The PDK used here is ASAP7 with modified .lib files: the timing, capacitance and power values were changed, while the .lef, .gds and wire RC files are unchanged. All results below are for the modified .lib, and differ from what the original PDK gives.

<file path="src/rtl/lsu_initiator.sv">
// Load/store initiator for the MEM stage: one word-aligned req/ack access per
// pipeline request, with lane steering, load extension and fault/timeout detection.
module lsu_initiator #(
  parameter int DM_BYTES = 4096,
  parameter int TIMEOUT  = 16
) (
  input  logic        clk,
  input  logic        reset,
  input  logic        ls_valid,
  input  logic        ls_write,
  input  logic [1:0]  ls_size,
  input  logic        ls_signed,
  input  logic [31:0] ls_addr,
  input  logic [31:0] ls_wdata,
  input  logic [31:0] ls_pc,
  output logic        ls_busy,
  output logic        ls_done,
  output logic [31:0] ls_rdata,
  output logic        ls_exc,
  output logic [1:0]  ls_exc_code,
  output logic [31:0] ls_bad_addr,
  output logic        mem_req,
  output logic        mem_we,
  output logic [31:0] mem_addr,
  output logic [3:0]  mem_be,
  output logic [31:0] mem_wdata,
  output logic [31:0] mem_pc,
  input  logic [31:0] mem_rdata,
  input  logic        mem_ack
);

  typedef enum logic [1:0] {IDLE, REQ, RESP} state_t;

  localparam int            CW         = (TIMEOUT > 2) ? $clog2(TIMEOUT) : 1;
  localparam logic [CW-1:0] CNT_LAST   = CW'(TIMEOUT - 1);
  localparam logic [31:0]   ADDR_LIMIT = 32'(DM_BYTES);

  state_t        state;
  logic [CW-1:0] cnt;
  logic [1:0]    size_r;
  logic [1:0]    off_r;
  logic          sgn_r;

  logic          misaligned;
  logic          out_of_range;
  logic [3:0]    be_in;
  logic [31:0]   wdata_in;
  logic [31:0]   lane;
  logic [31:0]   load_val;

  assign ls_busy = (state != IDLE);

  assign misaligned   = (ls_size == 2'b11) ||
                        (ls_size == 2'b01 && ls_addr[0]) ||
                        (ls_size == 2'b10 && ls_addr[1:0] != 2'b00);
  assign out_of_range = (ls_addr >= ADDR_LIMIT);

  always_comb begin
    be_in    = 4'b1111;
    wdata_in = ls_wdata;
    case (ls_size)
      2'b00: begin
        be_in    = 4'b0001 << ls_addr[1:0];
        wdata_in = {4{ls_wdata[7:0]}};
      end
      2'b01: begin
        be_in    = ls_addr[1] ? 4'b1100 : 4'b0011;
        wdata_in = {2{ls_wdata[15:0]}};
      end
      default: ;
    endcase
  end

  // Bring the addressed lane down to bit 0, then extend from its top bit.
  assign lane = mem_rdata >> {off_r, 3'b000};

  always_comb begin
    load_val = lane;
    case (size_r)
      2'b00:   load_val = {{24{sgn_r & lane[7]}}, lane[7:0]};
      2'b01:   load_val = {{16{sgn_r & lane[15]}}, lane[15:0]};
      default: ;
    endcase
  end

  always_ff @(posedge clk) begin
    if (reset) begin
      state       <= IDLE;
      cnt         <= '0;
      size_r      <= '0;
      off_r       <= '0;
      sgn_r       <= 1'b0;
      ls_done     <= 1'b0;
      ls_rdata    <= '0;
      ls_exc      <= 1'b0;
      ls_exc_code <= '0;
      ls_bad_addr <= '0;
      mem_req     <= 1'b0;
      mem_we      <= 1'b0;
      mem_addr    <= '0;
      mem_be      <= '0;
      mem_wdata   <= '0;
      mem_pc      <= '0;
    end else begin
      ls_done     <= 1'b0;
      ls_exc      <= 1'b0;
      ls_exc_code <= 2'b00;
      case (state)
        IDLE: begin
          if (ls_valid) begin
            size_r <= ls_size;
            off_r  <= ls_addr[1:0];
            sgn_r  <= ls_signed;
            if (misaligned || out_of_range) begin
              state       <= RESP;
              ls_done     <= 1'b1;
              ls_exc      <= 1'b1;
              ls_exc_code <= misaligned ? 2'b01 : 2'b10;
              ls_bad_addr <= ls_addr;
              ls_rdata    <= '0;
            end else begin
              state     <= REQ;
              cnt       <= '0;
              mem_req   <= 1'b1;
              mem_we    <= ls_write;
              mem_addr  <= {ls_addr[31:2], 2'b00};
              mem_be    <= be_in;
              mem_wdata <= wdata_in;
              mem_pc    <= ls_pc;
            end
          end
        end
        REQ: begin
          // An ack on the last permitted cycle takes precedence over the timeout.
          if (mem_ack) begin
            state    <= RESP;
            mem_req  <= 1'b0;
            ls_done  <= 1'b1;
            ls_rdata <= mem_we ? 32'd0 : load_val;
          end else if (cnt == CNT_LAST) begin
            state       <= RESP;
            mem_req     <= 1'b0;
            ls_done     <= 1'b1;
            ls_exc      <= 1'b1;
            ls_exc_code <= 2'b11;
            ls_bad_addr <= {mem_addr[31:2], off_r};
            ls_rdata    <= '0;
          end else begin
            cnt <= cnt + CW'(1);
          end
        end
        RESP: state <= IDLE;
        default: state <= IDLE;
      endcase
    end
  end

endmodule

</file>
<file path="config.mk">
export PLATFORM = asap7
export DESIGN_NAME = lsu_initiator
export DESIGN_NICKNAME = d
export VERILOG_FILES = /design/src/rtl/lsu_initiator.sv
export SDC_FILE = /design/constraint.sdc
export NUM_CORES = 1
export LEC_CHECK = 0
export BC_NLDM_LIB_FILES = /design/modified/asap7sc7p5t_AO_RVT_FF_nldm_211120.lib /design/modified/asap7sc7p5t_INVBUF_RVT_FF_nldm_220122.lib /design/modified/asap7sc7p5t_OA_RVT_FF_nldm_211120.lib /design/modified/asap7sc7p5t_SIMPLE_RVT_FF_nldm_211120.lib /design/modified/asap7sc7p5t_SEQ_RVT_FF_nldm_220123.lib
export BUFFER_PORTS_ARGS = -buffer_cell BUFx2_ASAP7_75t_R
export CAP_MARGIN = 20
export CORE_MARGIN = 1
export CORE_UTILIZATION = 35
export CORNER = BC
export DETAILED_ROUTE_END_ITERATION = 8
export GPL_ROUTABILITY_DRIVEN = 1
export MAX_ROUTING_LAYER = M5
export PLACE_DENSITY_LB_ADDON = 0.3
export SLEW_MARGIN = 15
export SYNTH_ARGS = -nofsm -noshare
export SYNTH_HDL_FRONTEND = slang
export SYNTH_SLANG_ARGS = --single-unit
export TNS_END_PERCENT = 100
</file>
<file path="constraint.sdc">
# times in ps, capacitances in fF
create_clock -name clk -period 555 [get_ports clk]
set_input_delay 55.5 -clock clk [delete_from_list [all_inputs] [get_ports clk]]
set_output_delay 55.5 -clock clk [all_outputs]
set_load 10 [all_outputs]
</file>
<file path="asap7_excerpts/config.mk">
# Some lines of asap7/config.mk
# The design's config.mk overrides what is set with ?=.
export DONT_USE_CELLS          = *x1p*_ASAP7* *xp*_ASAP7*
export DONT_USE_CELLS          += SDF* ICG*
export MIN_ROUTING_LAYER       ?= M2
export MIN_CLK_ROUTING_LAYER   ?= M4
export MAX_ROUTING_LAYER       ?= M7
</file>
<file path="asap7_excerpts/tech.lef">
# Some lines of asap7/lef/asap7_tech_1x_201209.lef
LAYER M2
  TYPE ROUTING ;
  DIRECTION HORIZONTAL ;
  WIDTH 0.018 ;
  PITCH 0.045 0.036 ;
END M2
LAYER M3
  TYPE ROUTING ;
  DIRECTION VERTICAL ;
  PITCH 0.036 ;
  WIDTH 0.018 ;
END M3
LAYER M4
  TYPE ROUTING ;
  DIRECTION HORIZONTAL ;
  PITCH 0.048 ;
  WIDTH 0.024 ;
END M4
LAYER M5
  TYPE ROUTING ;
  DIRECTION VERTICAL ;
  PITCH 0.048 ;
  WIDTH 0.024 ;
END M5
LAYER M6
  TYPE ROUTING ;
  DIRECTION HORIZONTAL ;
  PITCH 0.064 ;
  WIDTH 0.032 ;
END M6
LAYER M7
  TYPE ROUTING ;
  DIRECTION VERTICAL ;
  PITCH 0.064 ;
  WIDTH 0.032 ;
  TYPE ROUTING ;
  DIRECTION VERTICAL ;
END M7
# Some lines of asap7/lef/asap7sc7p5t_28_R_1x_220121a.lef
SITE asap7sc7p5t
  CLASS CORE ;
  SIZE 0.054 BY 0.270 ;
END asap7sc7p5t
</file>
<file path="asap7_excerpts/setRC.tcl">
# Some lines of asap7/setRC.tcl
# Resistance in kohm and capacitance in fF, per um of wire. Final timing uses extracted values instead.
set_layer_rc -layer M2 -resistance 4.62311E-02 -capacitance 1.84542E-01
set_layer_rc -layer M3 -resistance 3.63251E-02 -capacitance 1.53955E-01
set_layer_rc -layer M4 -resistance 2.03083E-02 -capacitance 1.89434E-01
set_layer_rc -layer M5 -resistance 1.93005E-02 -capacitance 1.71593E-01
set_layer_rc -layer M6 -resistance 1.18619E-02 -capacitance 1.76146E-01
set_layer_rc -layer M7 -resistance 1.25311E-02 -capacitance 1.47030E-01
set_wire_rc -signal -resistance 3.23151E-02 -capacitance 1.73323E-01
set_wire_rc -clock -resistance 5.13971E-02 -capacitance 1.44549E-01
</file>
<file path="asap7_excerpts/modified/cells.lib">
/* Modified .lib (not the original ASAP7 values) */
/* An excerpt, not the whole library; the values are the modified ones that the flow read. Cells:
   for some kinds of gate, the type with the most instances after synthesis (run 1). Some cells of
   the worst setup path after synthesis (run 1) are included. Some of that path's arcs have their
   delay table, with only the index points near the path's slews and loads. Of an arc's conditions,
   only those that set its delay on the path are kept. The other tables are samples, cut to their
   first index points. All files have the units and conditions of the first. Everything else is left
   out. */
/* /design/modified/asap7sc7p5t_AO_RVT_FF_nldm_211120.lib (modified) */
library (asap7sc7p5t_AO_RVT_FF_nldm_211120) {
  delay_model : table_lookup;
  capacitive_load_unit (1,ff);
  leakage_power_unit : "1pW";
  time_unit : "1ps";
  voltage_unit : "1V";
  nom_voltage : 0.77;
  lu_table_template (delay_template_7x7_x1) {
    variable_1 : input_net_transition;
    variable_2 : total_output_net_capacitance;
  }
  cell (AO21x1_ASAP7_75t_R) {
    area : 0.08748;
    leakage_power () {
      value : 47.5688;
    }
    pin (Y) {
      direction : output;
      function : "(A1 * A2) + (B)";
    }
    pin (A1) {
      direction : input;
      capacitance : 0.824611;
    }
    pin (A2) {
      direction : input;
      capacitance : 0.84345;
    }
    pin (B) {
      direction : input;
      capacitance : 0.843836;
    }
  }
  cell (AO22x1_ASAP7_75t_R) {
    area : 0.13122;
    pin (Y) {
      direction : output;
      function : "(A1 * A2) + (B1 * B2)";
      timing () {
        related_pin : "A2";
        timing_sense : positive_unate;
        timing_type : combinational;
        when : "(A1 * !B1 * !B2)";
        cell_rise (delay_template_7x7_x1) {
          index_1 ("5, 10, 20");
          index_2 ("0.72, 1.44");
          values ( \
            "18.9237, 21.7882", \
            "20.5564, 23.4099", \
            "23.9666, 26.8151" \
          );
        }
      }
    }
    pin (A1) {
      direction : input;
      capacitance : 0.552111;
    }
    pin (A2) {
      direction : input;
      capacitance : 0.599954;
    }
    pin (B1) {
      direction : input;
      capacitance : 0.584516;
    }
    pin (B2) {
      direction : input;
      capacitance : 0.619952;
    }
  }
}
/* /design/modified/asap7sc7p5t_INVBUF_RVT_FF_nldm_220122.lib (modified) */
library (asap7sc7p5t_INVBUF_RVT_FF_nldm_211120) {
  lu_table_template (delay_template_7x7_x1) {
    variable_1 : input_net_transition;
    variable_2 : total_output_net_capacitance;
  }
  cell (BUFx2_ASAP7_75t_R) {
    area : 0.0729;
    leakage_power () {
      value : 72.1922;
    }
    pin (Y) {
      direction : output;
      function : "A";
    }
    pin (A) {
      direction : input;
      capacitance : 0.617435;
    }
  }
  cell (BUFx4f_ASAP7_75t_R) {
    area : 0.11664;
    pin (Y) {
      direction : output;
      function : "A";
      timing () {
        related_pin : "A";
        timing_sense : positive_unate;
        timing_type : combinational;
        cell_rise (delay_template_7x7_x1) {
          index_1 ("10, 20");
          index_2 ("5.76, 11.52");
          values ( \
            "16.6561, 20.8941", \
            "19.3795, 23.5987" \
          );
        }
      }
    }
    pin (A) {
      direction : input;
      capacitance : 1.16625;
    }
  }
  cell (INVx1_ASAP7_75t_R) {
    area : 0.04374;
    leakage_power () {
      value : 21.2005;
    }
    pin (Y) {
      direction : output;
      function : "!A";
    }
    pin (A) {
      direction : input;
      capacitance : 0.868319;
    }
  }
  cell (INVx4_ASAP7_75t_R) {
    area : 0.08748;
    pin (Y) {
      direction : output;
      function : "!A";
      timing () {
        related_pin : "A";
        timing_sense : negative_unate;
        timing_type : combinational;
        cell_rise (delay_template_7x7_x1) {
          index_1 ("20, 40, 80");
          index_2 ("5.76, 11.52, 23.04");
          values ( \
            "15.5621, 21.8863, 32.5137", \
            "20.6062, 29.1203, 41.982", \
            "27.7562, 39.0557, 56.236" \
          );
        }
      }
    }
    pin (A) {
      direction : input;
      capacitance : 3.29349;
    }
  }
}
/* /design/modified/asap7sc7p5t_OA_RVT_FF_nldm_211120.lib (modified) */
library (asap7sc7p5t_OA_RVT_FF_nldm_211120) {
  lu_table_template (delay_template_7x7_x1) {
    variable_1 : input_net_transition;
    variable_2 : total_output_net_capacitance;
  }
  power_lut_template (power_template_7x7_x1) {
    variable_1 : input_transition_time;
    variable_2 : total_output_net_capacitance;
  }
  cell (OA211x2_ASAP7_75t_R) {
    area : 0.11664;
    leakage_power () {
      value : 46.1454;
    }
    pin (Y) {
      direction : output;
      function : "(A1 * B * C) + (A2 * B * C)";
      timing () {
        related_pin : "A1";
        timing_sense : positive_unate;
        timing_type : combinational;
        cell_rise (delay_template_7x7_x1) {
          index_1 ("5, 10, 20");
          index_2 ("1.44, 2.88");
          values ( \
            "20.1334, 23.1332", \
            "21.6098, 24.5102", \
            "24.4526, 27.4233" \
          );
        }
      }
      internal_power () {
        related_pin : "C";
        when : "(!A1 * A2 * B)";
        rise_power (power_template_7x7_x1) {
          index_1 ("5, 10");
          index_2 ("1.44, 2.88");
          values ( \
            "0.222521, 0.228338", \
            "0.220458, 0.226078" \
          );
        }
      }
    }
    pin (A1) {
      direction : input;
      capacitance : 0.503284;
    }
    pin (A2) {
      direction : input;
      capacitance : 0.53049;
    }
    pin (B) {
      direction : input;
      capacitance : 0.406426;
    }
    pin (C) {
      direction : input;
      capacitance : 0.415953;
    }
  }
}
/* /design/modified/asap7sc7p5t_SIMPLE_RVT_FF_nldm_211120.lib (modified) */
library (asap7sc7p5t_SIMPLE_RVT_FF_nldm_250407) {
  lu_table_template (delay_template_7x7) {
    variable_1 : input_net_transition;
    variable_2 : total_output_net_capacitance;
  }
  power_lut_template (power_template_7x7) {
    variable_1 : input_transition_time;
    variable_2 : total_output_net_capacitance;
  }
  cell (AND2x2_ASAP7_75t_R) {
    area : 0.08748;
    cell_leakage_power : 80.4228;
    leakage_power () {
      value : 80.4228;
    }
    pin (Y) {
      direction : output;
      function : "(A * B)";
    }
    pin (A) {
      direction : input;
      capacitance : 0.605114;
    }
    pin (B) {
      direction : input;
      capacitance : 0.617402;
    }
  }
  cell (AND3x4_ASAP7_75t_R) {
    area : 0.20412;
    pin (Y) {
      direction : output;
      function : "(A * B * C)";
      timing () {
        related_pin : "C";
        timing_sense : positive_unate;
        timing_type : combinational;
        cell_rise (delay_template_7x7) {
          index_1 ("10, 20");
          index_2 ("2.88, 5.76");
          values ( \
            "26.4226, 30.0263", \
            "28.1517, 31.7515" \
          );
        }
      }
    }
    pin (A) {
      direction : input;
      capacitance : 1.16123;
    }
    pin (B) {
      direction : input;
      capacitance : 1.11356;
    }
    pin (C) {
      direction : input;
      capacitance : 1.15152;
    }
  }
  cell (AND4x2_ASAP7_75t_R) {
    area : 0.11664;
    pin (Y) {
      direction : output;
      function : "(A * B * C * D)";
      timing () {
        related_pin : "B";
        timing_sense : positive_unate;
        timing_type : combinational;
        cell_rise (delay_template_7x7) {
          index_1 ("20, 40");
          index_2 ("1.44, 2.88, 5.76");
          values ( \
            "34.2094, 38.1941, 44.6836", \
            "38.7836, 42.8431, 49.4035" \
          );
        }
      }
    }
    pin (A) {
      direction : input;
      capacitance : 0.702827;
    }
    pin (B) {
      direction : input;
      capacitance : 0.656597;
    }
    pin (C) {
      direction : input;
      capacitance : 0.654163;
    }
    pin (D) {
      direction : input;
      capacitance : 0.673135;
    }
  }
  cell (NAND2x1_ASAP7_75t_R) {
    area : 0.08748;
    cell_leakage_power : 33.5905;
    leakage_power () {
      value : 33.5905;
    }
    pin (Y) {
      direction : output;
      function : "(!A) + (!B)";
      timing () {
        related_pin : "A";
        timing_sense : negative_unate;
        timing_type : combinational;
        cell_rise (delay_template_7x7) {
          index_1 ("5, 10");
          index_2 ("0.72, 1.44");
          values ( \
            "7.75494, 9.7572", \
            "9.39398, 11.4082" \
          );
        }
      }
      internal_power () {
        related_pin : "B";
        rise_power (power_template_7x7) {
          index_1 ("5, 10, 20");
          index_2 ("0.72, 1.44");
          values ( \
            "0.233093, 0.254846", \
            "0.212594, 0.231467", \
            "0.205348, 0.216638" \
          );
        }
      }
    }
    pin (A) {
      direction : input;
      capacitance : 1.19767;
    }
    pin (B) {
      direction : input;
      capacitance : 1.19941;
    }
  }
  cell (NOR2x1_ASAP7_75t_R) {
    area : 0.08748;
    cell_leakage_power : 31.6523;
    leakage_power () {
      value : 31.6523;
    }
    pin (Y) {
      direction : output;
      function : "(!A * !B)";
      timing () {
        related_pin : "A";
        timing_sense : negative_unate;
        timing_type : combinational;
        cell_rise (delay_template_7x7) {
          index_1 ("5, 10, 20");
          index_2 ("0.72, 1.44");
          values ( \
            "5.97205, 7.63477", \
            "7.04476, 8.76055", \
            "8.42676, 10.4725" \
          );
        }
      }
    }
    pin (A) {
      direction : input;
      capacitance : 1.12212;
    }
    pin (B) {
      direction : input;
      capacitance : 1.13732;
    }
  }
  cell (OR2x2_ASAP7_75t_R) {
    area : 0.08748;
    pin (Y) {
      direction : output;
      function : "(A) + (B)";
      timing () {
        related_pin : "B";
        timing_sense : positive_unate;
        timing_type : combinational;
        cell_rise (delay_template_7x7) {
          index_1 ("10, 20, 40");
          index_2 ("1.44, 2.88");
          values ( \
            "15.6447, 18.0841", \
            "18.5321, 20.9687", \
            "22.5505, 25.0529" \
          );
        }
      }
    }
    pin (A) {
      direction : input;
      capacitance : 0.510966;
    }
    pin (B) {
      direction : input;
      capacitance : 0.509117;
    }
  }
  cell (OR4x1_ASAP7_75t_R) {
    area : 0.10206;
    cell_leakage_power : 40.9741;
    leakage_power () {
      value : 40.9741;
    }
    pin (Y) {
      direction : output;
      function : "(A) + (B) + (C) + (D)";
    }
    pin (A) {
      direction : input;
      capacitance : 0.584668;
    }
    pin (B) {
      direction : input;
      capacitance : 0.546144;
    }
    pin (C) {
      direction : input;
      capacitance : 0.544977;
    }
    pin (D) {
      direction : input;
      capacitance : 0.561094;
    }
  }
  cell (TIELOx1_ASAP7_75t_R) {
    area : 0.04374;
    cell_leakage_power : 0.683103;
    leakage_power () {
      value : 0.683103;
    }
    pin (L) {
      direction : output;
      function : "0";
    }
  }
}
/* /design/modified/asap7sc7p5t_SEQ_RVT_FF_nldm_220123.lib (modified) */
library (asap7sc7p5t_SEQ_RVT_FF_nldm_220123) {
  lu_table_template (delay_template_7x7) {
    variable_1 : input_net_transition;
    variable_2 : total_output_net_capacitance;
  }
  power_lut_template (passive_power_template_7x1) {
    variable_1 : input_transition_time;
  }
  cell (DFFHQNx1_ASAP7_75t_R) {
    area : 0.2916;
    leakage_power () {
      value : 70.8281;
    }
    pin (QN) {
      direction : output;
      function : "IQN";
      timing () {
        related_pin : "CLK";
        timing_sense : non_unate;
        timing_type : rising_edge;
        cell_fall (delay_template_7x7) {
          index_1 ("5, 10");
          index_2 ("5.76, 11.52, 23.04");
          values ( \
            "55.9723, 72.3754, 102.631", \
            "57.6689, 74.0558, 104.33" \
          );
        }
      }
    }
    pin (CLK) {
      direction : input;
      capacitance : 0.454149;
      internal_power () {
        when : "(!D * !QN)";
        fall_power (passive_power_template_7x1) {
          index_1 ("5, 10, 20");
          values ( \
            "0.598549, 0.593718, 0.589418" \
          );
        }
      }
    }
    pin (D) {
      direction : input;
      capacitance : 0.540574;
    }
    ff (IQN,IQNN) {
      clocked_on : "CLK";
      next_state : "!D";
    }
  }
}
</file>
(results with the modified .lib)
======== The excerpt's cells in the synthesized netlist (run 1) ========
cells by type
  cell type         count  total area (um2)
  INVx1             201    8.792
  DFFHQNx1          179    52.196
  OA211x2           147    17.146
  NAND2x1           112    9.798
  AO21x1            108    9.448
  BUFx2             64     4.666
  AND2x2            42     3.674
  OR4x1             11     1.123
  AO22x1            8      1.050
  OR2x2             4      0.350
  BUFx4f            3      0.350
  NOR2x1            3      0.262
  AND3x4            1      0.204
  AND4x2            1      0.117
  INVx4             1      0.087
  TIELOx1           1      0.044
  other types (16)  142    16.096
  all cells         1028   125.403

======== Slew, load and delay along the worst setup path after synthesis (run 1) ========
OpenSTA, ideal clock, no wires.
launch
  path kind ............................... register to register
  launch clock arrival .................... 0.0 ps
arc by arc
  cell type  timing arc  transitions  slew at the input (ps)  fanout  output load (fF)  arc delay (ps)
  DFFHQNx1   CLK->QN     rise->fall   0.0                     4       8.16              61.1
  INVx4      A->Y        fall->rise   54.7                    8       6.01              23.6
  AND4x2     B->Y        rise->rise   29.1                    5       2.99              40.6
  OR2x2      B->Y        rise->rise   20.9                    1       0.74              17.5
  BUFx3      A->Y        rise->rise   7.4                     5       8.15              19.7
  AND3x4     C->Y        rise->rise   19.9                    6       4.13              29.7
  BUFx4f     A->Y        rise->rise   15.5                    10      7.68              19.6
  AO22x1     A2->Y       rise->rise   15.2                    1       0.54              21.6
end of the path
  arrival time ............................ 233.4 ps
  data required time ...................... 538.2 ps
  path slack .............................. 304.8 ps

(results with the modified .lib)
==> results of run 1 <==
-- final cells by class --
class	instances	area, sq um
clock inverter	8	0.642
fill	1827	201
sequential	179	52.2
tie	2	0.0875
tap	138	4.02
multi-input combinational	559	57.5
clock buffer	23	4.77
timing repair buffer	318	23.4
inverter	202	8.91
-- metal layers --
metal | vias to the layer above | share of wire [%]
M1 | 3953 | -
M2 | 5184 | 41
M3 | 681 | 42
M4 | 166 | 12
M5 | 0 | 5.1
M6 | 0 | 0
M7 | - | 0
-- power by group through the flow --
stage          Combinational, mW  Sequential, mW  Clock (mW)
3_5_place_dp               0.159           0.425           0
4_1_cts                    0.159           0.412       0.420
3_3_place_gp               0.159           0.425           0
6_report                   0.159           0.412       0.413
2_1_floorplan              0.122           0.423           0
5_1_grt                    0.166           0.412       0.433
-- final timing paths --
kind         slack (ps)            to          from  depth (start not counted)
min reg2reg          40  ls_rdata[24]  ls_rdata[24]                          1
max                 204  ls_rdata[17]      off_r[0]                          5
max reg2reg         204  ls_rdata[17]      off_r[0]                          5
min                   7     mem_pc[4]      ls_pc[4]                          2
-- cell usage after synthesis, types with 2 or more instances --
cell / number
INVx1: 201
DFFHQNx1: 179
OA211x2: 147
NAND2x1: 112
AO21x1: 108
BUFx2: 64
AND2x2: 42
AND4x1: 32
AND3x1: 25
BUFx3: 19
OAI22x1: 16
OR4x1: 11
OAI21x1: 9
AO221x1: 8
AO22x1: 8
AOI22x1: 8
OR3x1: 6
AO32x1: 5
AOI21x1: 5
OR2x2: 4
BUFx4f: 3
NOR2x1: 3
OA21x2: 3
NAND3x2: 2
-- registers in the layout, indices dropped and copies added, names as in the netlist --
signal / flops
ls_bad_addr: 32
mem_wdata: 32
mem_be: 4
state: 2
ls_done: 1
off_r: 2
mem_req: 1
sgn_r: 1
mem_we: 1
cnt: 4
mem_pc: 32
ls_exc: 1
mem_addr: 30
size_r: 2
ls_rdata: 32
ls_exc_code: 2
-- repair_timing --
action,in CTS,in global routing
hold buffers,0,1
gates resized for setup,0,0
hold endpoints to repair,0,1
-- cells by family after synthesis --
kind of cell / share of synthesized area [%]
AOI/OAI and AO/OA: 28.1
buffers and inverters: 12.5
DFF: 41.6
other: 0.0349
and+or+nand+nor: 17.7
==> results.tsv, run 1 <==
metric	value	unit
Yosys cell types	32	
M4 Wirelength	385	um
fin area	152	sq um
worst skew pair latency	67	ps
Final Non-Filler Cells	1429	
Crit path arrival time	401	ps
initial DRC count	293	
internal power	0.694	mW
M4 usage	4.05	%
Starting Density	35.6	%
First-pass DRT Iterations	7	
dpl cells	1397	
die height	20.9	um
setup tns final	0	ps
Port Buffers	304	
PnR worst setup slack	204	ps
Slew HR	27.6	%
HP Class	in -> reg	
Place WS	196	ps
vias in the first global route	9192	
Clock transition at path regs	15	ps
worst vdd ir	2400	uV
Post-Synthesis Cells	1028	
Least-Margin Pin Slew	232	ps
final worst path period share	63.2	%
M2 Use GR	20.5	%
num ports	307	
all-layer global routing usage	11.3	%
Syn Area/Cell	0.122	sq um
Top delay family on crit path	flip-flops	
routed len/inst	2.26	um
HPWL Detailed	2410	um
slowest stage cell, crit path	DFFHQNx1	
fin nets	1415	
mapped cell area	125	sq um
routed length on M2	1330	um
worst path bufs/invs	0	
Post-CTS Setup Inserts	0	
Post-Route WL	3220	um
total CTS buffers	17	
Psw	0.290	mW
Setup CP Type	reg -> reg	
global-route wire length before repair	4830	um
Max-Cap Viols	0	
Leak	57.8	nW
WP data required	605	ps
Sw Ratio	29.5	%
Yosys top cell by area	DFFHQNx1	
fraction of layout cells with a size suffix above 1	42.8	%
Seq pwr share	41.9	%
status	completed	
htree depth	4	
antenna fix cells	0	
ys flop type	DFFHQNx1	
clock tree buffer depth	2	
via count	9984	
top cell type's share of synthesized area	41.6	%
Clock Sinks	179	
clock skew	4.14	ps
fin util	43.0	%
worst-path cell chain	NAND2x1 > OA211x2 > OR4x1 > OA211x2 > OAI22x1	
synth-to-layout area growth	20.8	%
Post-synth ARST share	0	%
FP Rows	69	
most frequent cells in the layout	BUFx2 (305), INVx1 (200), DFFHQNx1 (179)	
Routability Congestion	0.636	
pwr/cell area	6490	nW/um^2
Final Hold Vio Count	0	
die width	20.9	um
pin count of the biggest net entering global routing	127	
Setup-failing EPs final	0	
CP endpoint kind	flip-flop	
commonest non-fill, non-tap cell in the layout	BUFx2	
max-slew violation count	0	
fin crit period	351	ps
crit path max fanout	37	
most used cell, CP	OA211x2	
post-synthesis sequential area ratio	41.6	%
post-route DRC violation count	0	
total power	0.984	mW
routing usage on M3	15.3	%
worst hold slack	6.59	ps
CP peak stage delay	130	ps
clk root buf	BUFx4	
Die ar.	438	sq um
Synthesis Warnings	1	
Comb power frac	16.2	%
Worst setup SP type	flip-flop	
Antenna Violating Nets Remaining	0	
Detail Route M3 WL	1350	um
mean number of vias per cell	6.99	
register bit total from synthesis	179	
fmax	2850	MHz
share of power burned in the clock network	42.0	%
Area contributors post-synth	DFFHQNx1 (42%), OA211x2 (14%), NAND2x1 (7.8%)	
global route overflow	0	
GR peak layer	M2	
total core area	352	sq um
RSZ-0062 raised after global routing	false	
TritonCTS clock tree	built	
Cell Area, Placed	146	sq um
Power figures use the tool's default switching activity.
==> run 2: changes to the inputs <==
Clock period 555 ps to 350 ps, I/O delays scaled along.
(results with the modified .lib)
==> run 2 against run 1 <==
Against the previous run: utilization up 2.1 points; maximum frequency grew 18%; worst setup slack got worse by 150 ps; critical endpoint is now mem_wdata[14].
==> results.tsv, run 2 (synthesis gave the netlist of run 1 again) <==
metric	value	unit	change
via count	10500		was 9984
clock skew	5.40	ps	was 4.14 ps
FP Rows	69		unchanged
Die ar.	438	sq um	unchanged
final worst path period share	85.1	%	was 63.2%
mean number of vias per cell	6.85		was 6.99
all-layer global routing usage	11.8	%	was 11.3%
sequential cell area	52.2	sq um	unchanged
fin crit period	298	ps	was 351 ps
First-pass DRT Iterations	5		was 7
status	completed		unchanged
CP endpoint kind	flip-flop		unchanged
Filler cells	1860		was 1827
total CTS buffers	17		unchanged
routed len/inst	2.18	um	was 2.26 um
reg-to-reg startpoint	state[0]		was off_r[0]
R2R Setup Slk	52	ps	was 204 ps
fin util	45.1	%	was 43.0%
clk root buf	BUFx4		unchanged
HPWL Detailed	2390	um	was 2410 um
crit path max fanout	91		was 37
antenna fix cells	0		unchanged
fraction of layout cells with a size suffix above 1	46.7	%	was 42.8%
Sw Ratio	29.4	%	was 29.5%
Setup-failing EPs final	0		unchanged
initial DRC count	308		was 293
M4 usage	4.00	%	was 4.05%
M2 Use GR	21.4	%	was 20.5%
GR peak layer	M2		unchanged
synth-to-layout area growth	26.8	%	was 20.8%
routing usage on M3	16.4	%	was 15.3%
die width	20.9	um	unchanged
Starting Density	35.6	%	unchanged
area of the multi-input gates	57.5	sq um	unchanged
internal power	1.07	mW	was 0.694 mW
max-slew violation count	0		unchanged
RR Endpoint	mem_wdata[14]		was ls_rdata[17]
Clock Sinks	179		unchanged
setup tns final	0	ps	unchanged
RSZ-0062 raised after global routing	false		unchanged
Comb power frac	18.6	%	was 16.2%
worst skew pair latency	68	ps	was 67 ps
post-route DRC violation count	0		unchanged
Post-Route WL	3350	um	was 3220 um
commonest non-fill, non-tap cell in the layout	BUFx2		unchanged
clock tree buffer depth	2		unchanged
worst vdd ir	3480	uV	was 2400 uV
Post-CTS Resized	0		unchanged
Clock transition at path regs	15	ps	about the same
global-route wire length before repair	5100	um	was 4830 um
fin area	159	sq um	was 152 sq um
Max-Cap Viols	0		unchanged
fmax	3360	MHz	was 2850 MHz
total core area	352	sq um	unchanged
pin count of the biggest net entering global routing	113		was 127
global route overflow	0		unchanged
Worst Setup EP	mem_wdata[14]		was ls_rdata[17]
Worst setup SP type	flip-flop		unchanged
Cell Area, Placed	147	sq um	was 146 sq um
Seq pwr share	43.1	%	was 41.9%
Setup CP Type	reg -> reg		unchanged
Post-CTS Setup Inserts	0		unchanged
Routability Congestion	0.624		was 0.636
vias in the first global route	9787		was 9192
Port Buffers	304		unchanged
num ports	307		unchanged
HP Class	in -> reg		unchanged
Psw	0.444	mW	was 0.290 mW
Leak	61.6	nW	was 57.8 nW
fin nets	1522		was 1415
most frequent cells in the layout	BUFx2 (409), INVx1 (206), DFFHQNx1 (179)		was BUFx2 (305), INVx1 (200), DFFHQNx1 (179)
Antenna Violating Nets Remaining	0		unchanged
Crit path arrival time	354	ps	was 401 ps
TritonCTS clock tree	built		unchanged
die height	20.9	um	unchanged
share of power burned in the clock network	38.3	%	was 42.0%
Final Hold Vio Count	0		unchanged
Least-Margin Pin Slew	138	ps	was 232 ps
WP data required	406	ps	was 605 ps
reg2reg path depth	6		was 5
Slew HR	56.8	%	was 27.6%
htree depth	4		unchanged
Setup crit start	state[0]		was off_r[0]
pwr/cell area	9510	nW/um^2	was 6490 nW/um^2
==> run 2: cell count changes in the layout (fill, tap and decap cells not counted), sizes merged <==
| cell | previous run | this run |
|---|---|---|
| BUF | 341 | 447 |
| INV | 210 | 212 |
==> run 2: timing repair <==
action	in CTS	in global routing
hold buffers	97	6
hold endpoints to repair	56	6
setup endpoints to repair	0	0
==> run 2: layout make-up <==
| class | count | share of cell area, % |
|---|---|---|
| clock buffer | 22 | 2.60 |
| multi-input combinational | 559 | 36.2 |
| timing repair buffer | 425 | 19.9 |
| sequential | 179 | 32.8 |
| clock inverter | 10 | 0.339 |
| tie | 2 | 0.0550 |
| inverter | 202 | 5.60 |
| tap | 138 | 2.53 |
==> run 2: critical path: stages (launching register included) <==
cell      delay (ps)
DFFHQNx1          68
NAND3x2           19
OR4x1             30
OR4x2             50
BUFx6f            40
NAND2x1           21
OA211x2           23
==> run 2: how the worst min path moves through the flow <==
stage | start | to | slack (ps) | cells after the start
after floorplan | reset | mem_req | 29 | 1
after CTS | ls_addr[7] | mem_addr[7] | 0.2 | 3
after detailed placement | ls_rdata[29] | ls_rdata[29] | 40 | 1
final | mem_rdata[25] | ls_rdata[25] | 3 | 4
after global placement | ls_rdata[7] | ls_rdata[7] | 39 | 1
after global routing | ls_addr[8] | mem_addr[8] | 0.2 | 3
==> run 2: through the flow <==
| stage | hold WS [ps] | instances | total power [mW] | setup WS [ps] |
|---|---|---|---|---|
| CTS | 0.235 | 1531 | 1.52 | 63.7 |
| global placement | 38.9 | 1402 | 0.928 | 63.2 |
| floorplan | 29.3 | 1029 | 0.864 | 99.8 |
| global route | 0.184 | 1537 | 1.56 | 47.8 |
| detailed placement | 39.6 | 1402 | 0.928 | 61.8 |
| finish | 3.32 | 1537 | 1.51 | 52.3 |
==> run 2: power groups by stage <==
stage / clock [mW] / sequential, mW / combinational [mW]
after global routing: 0.612 / 0.651 / 0.293
after detailed placement: 0 / 0.672 / 0.256
after floorplan: 0 / 0.670 / 0.194
after CTS: 0.592 / 0.652 / 0.279
after global placement: 0 / 0.672 / 0.256
final: 0.579 / 0.651 / 0.281
==> run 2: per-layer routing <==
layer	wire length [um]	up-vias
M2	1360	5479
M1	-	4167
M3	1430	725
M7	0	-
M6	0	0
M5	169	0
M4	387	162
==> run 3: changes to the inputs <==
Settings changed: BUFFER_PORTS_ARGS -buffer_cell BUFx2_ASAP7_75t_R to -buffer_cell BUFx4_ASAP7_75t_R.
(results with the modified .lib)
==> run 3 against run 2 <==
Against the previous run: final area increased by 4.1%; global-route usage is essentially flat; power grew 6.1%; utilization grew 1.8 points; register-to-register slack better by 5 ps; hold slack gained 1.0 ps; non-clock buffer count down 40; critical path depth unchanged; sequential power about the same; largest cell class unchanged.
==> results.tsv, run 3 (synthesis gave the netlist of run 1 again) <==
metric	value	unit	change
Sw Ratio	29.2	%	was 29.4%
mean number of vias per cell	6.91		was 6.85
routed length on M2	1370	um	was 1360 um
CP peak stage delay	69	ps	was 68 ps
total power	1.60	mW	was 1.51 mW
Leak	69.3	nW	was 61.6 nW
max-slew violation count	0		unchanged
Psw	0.468	mW	was 0.444 mW
vias in the first global route	9434		was 9787
slowest stage cell, crit path	DFFHQNx1		unchanged
most frequent cells in the layout	BUFx4 (305), INVx1 (203), DFFHQNx1 (179)		was BUFx2 (409), INVx1 (206), DFFHQNx1 (179)
Post-Route WL	3360	um	was 3350 um
sequential cell area	52.2	sq um	unchanged
pwr/cell area	9700	nW/um^2	was 9510 nW/um^2
Port Buffers	304		unchanged
Post-CTS Resized	0		unchanged
global-route wire length before repair	5070	um	was 5100 um
Least-Margin Pin Slew	155	ps	was 138 ps
routed len/inst	2.24	um	was 2.18 um
crit path max fanout	35		was 91
HP Class	in -> reg		unchanged
synth-to-layout area growth	31.9	%	was 26.8%
M4 Wirelength	388	um	was 387 um
share of power burned in the clock network	41.0	%	was 38.3%
Clock transition at path regs	17	ps	was 15 ps
setup tns final	0	ps	unchanged
FP Rows	69		unchanged
worst vdd ir	3880	uV	was 3480 uV
htree depth	4		unchanged
clock skew	4.39	ps	was 5.40 ps
total CTS buffers	17		unchanged
First-pass DRT Iterations	4		was 5
Seq pwr share	40.6	%	was 43.1%
worst path bufs/invs	2		was 1
Setup-failing EPs final	0		unchanged
initial DRC count	305		was 308
Clock Sinks	179		unchanged
worst-path cell chain	INVx4 > NAND2x1 > OR3x1 > BUFx3 > AND4x1 > AO21x1		was NAND3x2 > OR4x1 > OR4x2 > BUFx6f > NAND2x1 > OA211x2
Filler cells	1797		was 1860
Max-Cap Viols	0		unchanged
num ports	307		unchanged
WP data required	406	ps	about the same
global route overflow	0		unchanged
Crit path arrival time	349	ps	was 354 ps
fmax	3410	MHz	was 3360 MHz
antenna fix cells	0		unchanged
Hold Buf Count CTS	56		was 97
fin util	47.0	%	was 45.1%
Final Non-Filler Cells	1497		was 1537
Routability Congestion	0.622		was 0.624
CP endpoint kind	flip-flop		unchanged
Detail Route M3 WL	1420	um	was 1430 um
Starting Density	35.6	%	unchanged
via count	10300		was 10500
fraction of layout cells with a size suffix above 1	45.4	%	was 46.7%
die height	20.9	um	unchanged
commonest non-fill, non-tap cell in the layout	BUFx4		was BUFx2
RSZ-0062 raised after global routing	false		unchanged
total core area	352	sq um	unchanged
Post-CTS Setup Inserts	0		unchanged
area of the multi-input gates	57.5	sq um	unchanged
HPWL Detailed	2450	um	was 2390 um
worst skew pair latency	67	ps	was 68 ps
TritonCTS clock tree	built		unchanged
Slew HR	51.6	%	was 56.8%
internal power	1.14	mW	was 1.07 mW
final worst path period share	83.7	%	was 85.1%
dpl cells	1402		unchanged
status	completed		unchanged
Comb power frac	18.4	%	was 18.6%
Top delay family on crit path	simple AND/OR/NAND/NOR gates		unchanged
Final Hold Vio Count	0		unchanged
all-layer global routing usage	11.8	%	about the same
Antenna Violating Nets Remaining	0		unchanged
pin count of the biggest net entering global routing	102		was 113
Setup CP Type	reg -> reg		unchanged
fin crit period	293	ps	was 298 ps
Worst setup SP type	flip-flop		unchanged
Die ar.	438	sq um	unchanged
post-route DRC violation count	0		unchanged
clk root buf	BUFx4		unchanged
die width	20.9	um	unchanged
clock tree buffer depth	2		unchanged
fin nets	1482		was 1522
-- run 3: cell types whose count changed in the layout (fill, tap and decap cells not counted), sizes merged --
cell	delta
BUF	-40
-- run 3: worst reg2reg max path: stages (launching register included) --
cell	delay, ps
DFFHQNx1	69
INVx4	22
NAND2x1	51
OR3x1	33
BUFx3	36
AND4x1	57
AO21x1	15
-- run 3: metal layers --
layer | share of wire [%] | GRT usage, % | vias to the layer above
M1 | - | - | 4087
M2 | 41 | 21.5 | 5439
M3 | 42 | 15.9 | 648
M4 | 12 | 4.25 | 172
M5 | 5.2 | 3.18 | 0
M6 | 0 | - | 0
M7 | 0 | - | -
-- run 3: final timing paths --
kind	startpoint	endpoint	slack, ps	depth (start not counted)
setup / recovery	state[0]	ls_bad_addr[27]	57	6
hold / removal	ls_pc[28]	mem_pc[28]	4	3
setup reg to reg	state[0]	ls_bad_addr[27]	57	6
hold reg to reg	ls_rdata[30]	ls_rdata[30]	40	1
-- run 3: power by group through the flow --
stage / combinational [mW] / clock [mW] / sequential (mW)
2_1_floorplan: 0.194 / 0 / 0.670
5_1_grt: 0.307 / 0.689 / 0.651
3_3_place_gp: 0.280 / 0 / 0.672
3_5_place_dp: 0.281 / 0 / 0.672
6_report: 0.296 / 0.658 / 0.651
4_1_cts: 0.295 / 0.668 / 0.651
-- run 3: layout make-up --
type                    instances  share of cell area, %
well taps                     138                   2.43
multi-input cells             559                   34.7
flip-flops and latches        179                   31.6
repair buffers                385                   22.6
inverters                     202                   5.39
clock buffers                  22                   2.86
tie cells                       2                 0.0529
clock inverters                10                  0.423
-- run 3: per-stage QoR --
| stage | hold WS [ps] | area, sq um | setup slack (ps) |
|---|---|---|---|
| 2_1_floorplan | 29.3 | 125 | 99.8 |
| 6_report | 4.32 | 165 | 57.1 |
| 3_5_place_dp | 39.7 | 155 | 62.6 |
| 4_1_cts | 0.665 | 165 | 69.2 |
| 3_3_place_gp | 39.4 | 155 | 63.0 |
| 5_1_grt | 0.00480 | 165 | 50.9 |
